--- src/rtl/branch_predictor.sv ---
// branch_predictor: direct-mapped BTB with 2-bit saturating counters; define BRANCH_PRED_DYNAMIC_EN for the dynamic predictor, else static not-taken.
module branch_predictor #(
  parameter int INDEX_BITS = 6,
  parameter int TAG_BITS = 30 - INDEX_BITS
) (
  input  logic        clk,
  input  logic        rst,
  input  logic [31:0] pc_f,
  output logic        pred_taken_f,
  output logic [31:0] pred_pc_f,
  input  logic        upd_valid_e2,
  input  logic [31:0] upd_pc_e2,
  input  logic        upd_taken_e2,
  input  logic [31:0] upd_target_e2,
  input  logic        upd_is_jump_e2
);
`ifdef BRANCH_PRED_DYNAMIC_EN
  localparam int N = 1 << INDEX_BITS;
  logic [N-1:0]          valid_q;
  logic [N-1:0]          jump_q;
  logic [1:0]            ctr_q [N];
  logic [TAG_BITS-1:0]   tag_q [N];
  logic [31:0]           target_q [N];
  logic [INDEX_BITS-1:0] idx_f, idx_u;
  logic [TAG_BITS-1:0]   tag_f, tag_u;
  logic                  hit_u, wr_u;
  logic [1:0]            ctr_u, ctr_d;
  logic                  unused;
  assign unused = ^upd_pc_e2[1:0];
  always_comb begin
    idx_f = pc_f[INDEX_BITS+1:2];
    tag_f = pc_f[31:INDEX_BITS+2];
    pred_taken_f = valid_q[idx_f] && tag_q[idx_f] == tag_f && (ctr_q[idx_f][1] || jump_q[idx_f]);
    pred_pc_f = pred_taken_f ? target_q[idx_f] : pc_f + 32'd4;
  end
  always_comb begin
    idx_u = upd_pc_e2[INDEX_BITS+1:2];
    tag_u = upd_pc_e2[31:INDEX_BITS+2];
    hit_u = valid_q[idx_u] && tag_q[idx_u] == tag_u;
    ctr_u = ctr_q[idx_u];
    // a miss only reaches the write path when taken, so it allocates weakly-taken
    ctr_d = !hit_u ? 2'b10 :
            upd_taken_e2 ? (ctr_u == 2'b11 ? 2'b11 : ctr_u + 2'd1) :
            (ctr_u == 2'b00 ? 2'b00 : ctr_u - 2'd1);
    wr_u = upd_valid_e2 && (hit_u || upd_taken_e2);
  end
  always_ff @(posedge clk) begin
    if (rst) begin
      valid_q <= '0;
      for (int i = 0; i < N; i++) ctr_q[i] <= 2'b01;
    end else if (wr_u) begin
      valid_q[idx_u] <= 1'b1;
      tag_q[idx_u] <= tag_u;
      ctr_q[idx_u] <= ctr_d;
      jump_q[idx_u] <= upd_is_jump_e2;
      if (upd_taken_e2) target_q[idx_u] <= upd_target_e2;
    end
  end
`else
  logic unused;
  assign unused = ^{clk, rst, upd_valid_e2, upd_pc_e2, upd_taken_e2, upd_target_e2, upd_is_jump_e2};
  assign pred_taken_f = 1'b0;
  assign pred_pc_f = pc_f + 32'd4;
`endif
endmodule

--- config.mk ---
export PLATFORM = ihp-sg13g2
export DESIGN_NAME = branch_predictor
export DESIGN_NICKNAME = d
export VERILOG_FILES = /design/src/rtl/branch_predictor.sv
export SDC_FILE = /design/constraint.sdc
export NUM_CORES = 1
export LEC_CHECK = 0
export BUFFER_PORTS_ARGS = -buffer_cell sg13g2_buf_4
export CAP_MARGIN = 10
export CORE_AREA = 20 20 83 86
export DETAILED_ROUTE_END_ITERATION = 8
export DIE_AREA = 0 0 103 106
export GPL_TIMING_DRIVEN = 0
export PLACE_DENSITY = 0.82
export SLEW_MARGIN = 5
export SYNTH_ARGS = -nofsm -noshare
export SYNTH_HDL_FRONTEND = slang
export SYNTH_SLANG_ARGS = --single-unit
--- constraint.sdc ---
create_clock -name vclk -period 1.7
set_input_delay 0.34 -clock vclk [all_inputs]
set_output_delay 0.34 -clock vclk [all_outputs]
set_load 0.1 [all_outputs]
==> flow_summary_export.csv, run 1 <==
group,metric,value,unit
status,outcome,"finished with violations",
status,violations,"setup timing",
final_layout,area.growth.synth_to_final,167.6,%
place,dp_slack,-0.2606,ns
global_route,grt_pass1_vias,866,
min_path,hp-class,"in -> out",
die,start_util,25.05,%
power,power.switching,208.7,µW
synthesis,yosysWarnings,0,
timing,relSlewSlack,83.13,%
final_layout,utilization,67.02,%
die,rows,16,
drt,totalWireLength,4.292,mm
min_path,worstHoldPathCells,2,
synthesis,synth_cells,84,
final_layout,layout-drive-gt1-share,51.22,%
timing,hold_viol,0,
final_layout,seq_area,0,µm²
global_route,grt_max_degree,9,
synthesis,avgSynthCellArea,11.25,µm²
power,cellLeakagePower,112.8,nW
power,swShare,60.33,%
timing,maxSlewViolCount,0,
worst_setup_path,crit_fanout,8,
power,power_density,136.8,nW/µm²
die,die_area,10920,µm²
synthesis,synth_nets,185,
synthesis,synth_top_area_share,27.64,%
worst_setup_path,setup.worst_path.start_class,"primary input",
die,pin_count,134,
place,dp_hpwl,3.460,mm
place,finalWeightedCongestion,0.5756,
final_layout,antenna_cells,0,
global_route,grt_pass1_wl,6.120,mm
final_layout,clock_buffer_count,0,
die,fp.dieW,103,µm
drt,post_drt_via_cell_ratio,5.098,
final_layout,fillerInstances,183,
drt,wire_per_inst,26.17,µm
synthesis,synth.top_cells.by_count,"xnor2_1, nand2_1, xor2_1, nand4_1",
synthesis,yosysUniqueCellTypes,16,
worst_setup_path,worstSetupPathType,"in -> out",
power,combPwrFrac,100.0,%
drt,first_pass_iters,3,
global_route,antenna_found_initial,0,
timing,rsz0062_at_grt,"true",
cts,cts_hold_buffers,0,
worst_setup_path,required,1.36,ns
power,worst_ir_drop_vdd,542.5,µV
drt,vias,836,
power,power_leader,"combinational logic",
synthesis,ys_seq_area_share,0,%
worst_setup_path,crit_path_end_kind,"output pin",
drt,drt_iter0_drc,14,
final_layout,fin_cells,164,
final_layout,fin_area,2529,µm²
flow_run,cap_viol_max_count,0,
power,power.internal,137.1,µW
timing,timing.final.crit_share,103.8,%
timing,worstMarginPinSlew,0.4229,ns
die,die_height,106,µm
die,core,3774,µm²
synthesis,syn-cell-area,945.3,µm²
power,p_comb,346,µW
synthesis,post-synth-top-area-cell,"xnor2_1",
final_layout,seq_cells,0,
place,portBuffers,62,
timing,period_needed,1.764,ns
min_path,hold_start,"pc_f[1]",
worst_setup_path,worstPathArrival,1.42,ns
global_route,grt.total_usage,5.048,%
drt,remaining_drc_errors,0,
global_route,gr-total-overflow,0,
timing,drv_fanout,0,
place,place_inst,148,
synthesis,ys_top_cells_by_area,"xnor2_1, xor2_1, nand2_1, nand4_1, nor4_2",
synthesis,yosysMostFrequentCell,"xnor2_1",
timing,finalSetupViolations,10,
drt,ant_nets,0,
power,p_seq,0,µW
timing,fmax,566.9,MHz
final_layout,fin_nets,267,
timing,fin_hold_ws,0.8670,ns
place,placed_cell_area,1920,µm²
min_path,whs_endpoint,"pred_pc_f[1]",
timing,setup_ws,-0.06389,ns
power,pwr-share-seq,0,%
die,tap-cell-count,0,
metrics by stage:
| stage | power, mW | setup TNS, ns |
|---|---|---|
| 3_3_place_gp | 0.2900 | -0.5123 |
| 5_1_grt | 0.3572 | -1.509 |
| 4_1_cts | 0.3226 | -0.1583 |
| 2_1_floorplan | 0.1816 | -4.111 |
| 6_report | 0.3460 | -0.3602 |
| 3_5_place_dp | 0.2930 | -1.935 |
power by group through the flow:
stage / logic (mW) / clock network (mW) / registers, mW
after global routing: 0.357 / 0 / 0
after CTS: 0.323 / 0 / 0
after detailed placement: 0.293 / 0 / 0
after global placement: 0.290 / 0 / 0
after floorplan: 0.182 / 0 / 0
area by class of cell:
type                       instances  area, µm²  share of cell area, %
inverter                           6      32.66                  1.291
timing repair buffer              80       1495                  59.11
tie                                1      7.258                 0.2869
buffer                             5      59.88                  2.367
multi-input combinational         72      934.4                  36.94
routing by layer:
layer	vias to the layer above	share of wire, %	wire, µm	GRT usage [%]
Metal5	-	0	0	0
Metal4	0	0.30	13	0
Metal3	2	44	1886	8.196
Metal2	384	56	2391	12.64
Metal1	450	-	-	-
how the worst max path moves through the flow:
stage / startpoint / endpoint / slack, ns
after floorplan: pc_f[13] / pred_pc_f[28] / -0.29
after global placement: pc_f[13] / pred_pc_f[31] / -0.06
after detailed placement: pc_f[13] / pred_pc_f[28] / -0.26
after CTS: pc_f[2] / pred_pc_f[28] / -0.08
after global routing: pc_f[8] / pred_pc_f[28] / -0.13
final: pc_f[8] / pred_pc_f[28] / -0.06
cell families after synthesis:
| logic type | Yosys count | synth area share [%] |
|---|---|---|
| xor+xnor | 29 | 44.53 |
| simple gates | 43 | 45.87 |
| buf+inv | 11 | 8.829 |
| other cells | 1 | 0.7678 |
cell usage in the layout (no fill, tap or decap), types with 2 or more instances in the layout:
cell type	instances
buf_8	28
buf_1	14
buf_4	34
nand2_2	2
nand3_1	6
inv_1	6
nand2_1	10
nor3_2	4
nand4_1	8
buf_16	6
xnor2_1	18
nor4_2	7
buf_2	3
nor2_1	3
xor2_1	11
critical path, stage by stage:
cell     delay, ns
buf_16        0.05
nand4_1       0.18
or4_1         0.25
buf_8         0.09
buf_16        0.08
nor4_2        0.11
xor2_1        0.19
buf_8         0.14
timing repair:
action | CTS | global route
setup endpoints to repair | 13 | 18
pin swaps | 15 | 26
setup buffers | 8 | 8
gates resized for setup | 26 | 25
Power figures use the tool's default switching activity.
==> run 2: changes to the inputs <==
BUFFER_PORTS_ARGS = -buffer_cell sg13g2_buf_2   (was -buffer_cell sg13g2_buf_4)
MAX_ROUTING_LAYER = Metal4   (was not set)
==> run 2 against run 1 <==
Compared with the run above:
- the flow still finishes with violations (setup timing)
- power shrank 8.6%
- sequential share of layout area is the same
- global-route usage grew 1.6 points
- sequential cell count is the same
- combinational power shrank 8.7%
- critical endpoint is now pred_pc_f[30]
- highest routed layer unchanged
==> flow_summary_export.csv, run 2 (synthesis gave the netlist of run 1 again) <==
group,metric,value,unit
worst_setup_path,cp_top_family,"buffers and inverters",
final_layout,fin_nets,268,
die,rows,16,
drt,dr_wl_metal4,30,µm
die,fp.dieW,103,µm
drt,totalWireLength,4.146,mm
global_route,gr-usage-metal3,7.406,%
worst_setup_path,path_depth,9,
worst_setup_path,path_buf_inv,5,
worst_setup_path,endpoint,"pred_pc_f[30]",
worst_setup_path,crit_path_end_kind,"output pin",
place,portBuffers,62,
timing,finalSetupViolations,13,
worst_setup_path,crit_path_cell_trace,"buf_16 -> nand4_1 -> buf_4 -> or4_1 -> buf_8 -> buf_16 -> nor4_2 -> xor2_1 -> buf_8",
global_route,grt_use_metal2,12.37,%
power,power.switching,208.5,µW
worst_setup_path,cp_slowest_cell,"or4_1",
timing,relSlewSlack,81.60,%
power,p_comb,316,µW
timing,period_needed,1.787,ns
power,swShare,65.92,%
power,p_seq,0,µW
worst_setup_path,crit_start,"pc_f[3]",
final_layout,clock_buffer_count,0,
final_layout,area.growth.synth_to_final,137.6,%
timing,fmax,559.5,MHz
timing,hold_viol,0,
timing,fin_hold_ws,0.9159,ns
drt,wire_per_inst,25.13,µm
global_route,top_usage_layer,"Metal2",
worst_setup_path,setup.worst_path.start_class,"primary input",
worst_setup_path,cp_slowest_stage_delay,0.22,ns
global_route,grt_max_degree,9,
drt,wl_metal3,1.795,mm
final_layout,fillerInstances,204,
global_route,grt_pass1_vias,838,
drt,wl_metal2,2.320,mm
drt,remaining_drc_errors,0,
global_route,antenna_found_initial,0,
final_layout,fin_cells,165,
status,violations,"setup timing",
final_layout,seq_area,0,µm²
worst_setup_path,crit_fanout,8,
timing,timing.final.crit_share,105.1,%
power,cellLeakagePower,121.4,nW
global_route,grt.total_usage,6.687,%
drt,ant_nets,0,
timing,maxSlewViolCount,0,
die,start_util,25.05,%
final_layout,layout_common_cells,"buf_2, buf_8, xnor2_1",
die,tap-cell-count,0,
die,die_area,10920,µm²
place,finalWeightedCongestion,0.7449,
global_route,gr-total-overflow,0,
cts,cts_hold_buffers,0,
global_route,grt_pass1_wl,5.788,mm
flow_run,cap_viol_max_count,0,
place,place_inst,148,
status,outcome,"finished with violations",
power,power_density,140.8,nW/µm²
power,pwr-share-seq,0,%
worst_setup_path,worstSetupPathType,"in -> out",
power,power.internal,107.7,µW
final_layout,multi_input_area,941.7,µm²
drt,vias,822,
final_layout,seq_cells,0,
drt,post_drt_via_cell_ratio,4.982,
min_path,hp-class,"in -> out",
drt,drt_iter0_drc,35,
drt,first_pass_iters,4,
die,die_height,106,µm
final_layout,antenna_cells,0,
final_layout,final_common_cell,"buf_2",
power,power_leader,"combinational logic",
global_route,use_metal4,0,%
power,combPwrFrac,100.0,%
final_layout,layout-drive-gt1-share,52.12,%
timing,drv_fanout,0,
die,core,3774,µm²
power,worst_ir_drop_vdd,1817,µV
timing,worstMarginPinSlew,0.4615,ns
timing,rsz0062_at_grt,"true",
worst_setup_path,required,1.36,ns
worst_setup_path,worstPathArrival,1.45,ns
timing,setup_ws,-0.08732,ns
die,pin_count,134,
[run 2: per-layer routing]
| metal | vias to the layer above | share of wire, % |
|---|---|---|
| Metal1 | 446 | - |
| Metal5 | - | 0 |
| Metal2 | 366 | 56 |
| Metal4 | 0 | 0.72 |
| Metal3 | 10 | 43 |
[run 2: how the worst min path moves through the flow]
stage | from | cells after the start | end | slack [ns]
3_3_place_gp | pc_f[0] | 2 | pred_pc_f[0] | 0.92
5_1_grt | pc_f[1] | 2 | pred_pc_f[1] | 0.92
3_5_place_dp | pc_f[0] | 2 | pred_pc_f[0] | 0.92
2_1_floorplan | pc_f[2] | 1 | pred_pc_f[2] | 0.91
4_1_cts | pc_f[0] | 2 | pred_pc_f[0] | 0.92
6_report | pc_f[1] | 2 | pred_pc_f[1] | 0.92
[run 2: power by group through the flow]
| stage | combinational [mW] | sequential (mW) | clock (mW) |
|---|---|---|---|
| 5_1_grt | 0.326 | 0 | 0 |
| 4_1_cts | 0.292 | 0 | 0 |
| 3_5_place_dp | 0.256 | 0 | 0 |
| 3_3_place_gp | 0.254 | 0 | 0 |
| 2_1_floorplan | 0.182 | 0 | 0 |
[run 2: per-stage QoR]
stage	utilization [%]	area, µm²	worst slack, ns	power [mW]	TNS [ns]
floorplan	-	1005	-0.2869	0.1816	-4.111
global placement	41.54	1568	-0.1150	0.2538	-1.084
detailed placement	41.92	1582	-0.3298	0.2561	-2.664
CTS	52.45	1980	-0.1038	0.2918	-0.4286
global route	59.52	2246	-0.1751	0.3262	-1.952
finish	59.52	2246	-0.08732	0.3163	-0.5776
[run 2: timing repair]
| action | CTS | global route |
|---|---|---|
| hold endpoints to repair | 0 | 0 |
| gates resized for setup | 39 | 28 |
| setup endpoints to repair | 15 | 24 |
| pin swaps | 14 | 20 |
| setup buffers | 10 | 8 |
[run 2: area by class of cell]
cell class                 instances  area share (%)
timing repair buffer              81           53.63
multi-input combinational         72           41.92
buffer                             5           2.666
inverter                           6           1.454
tie                                1          0.3231
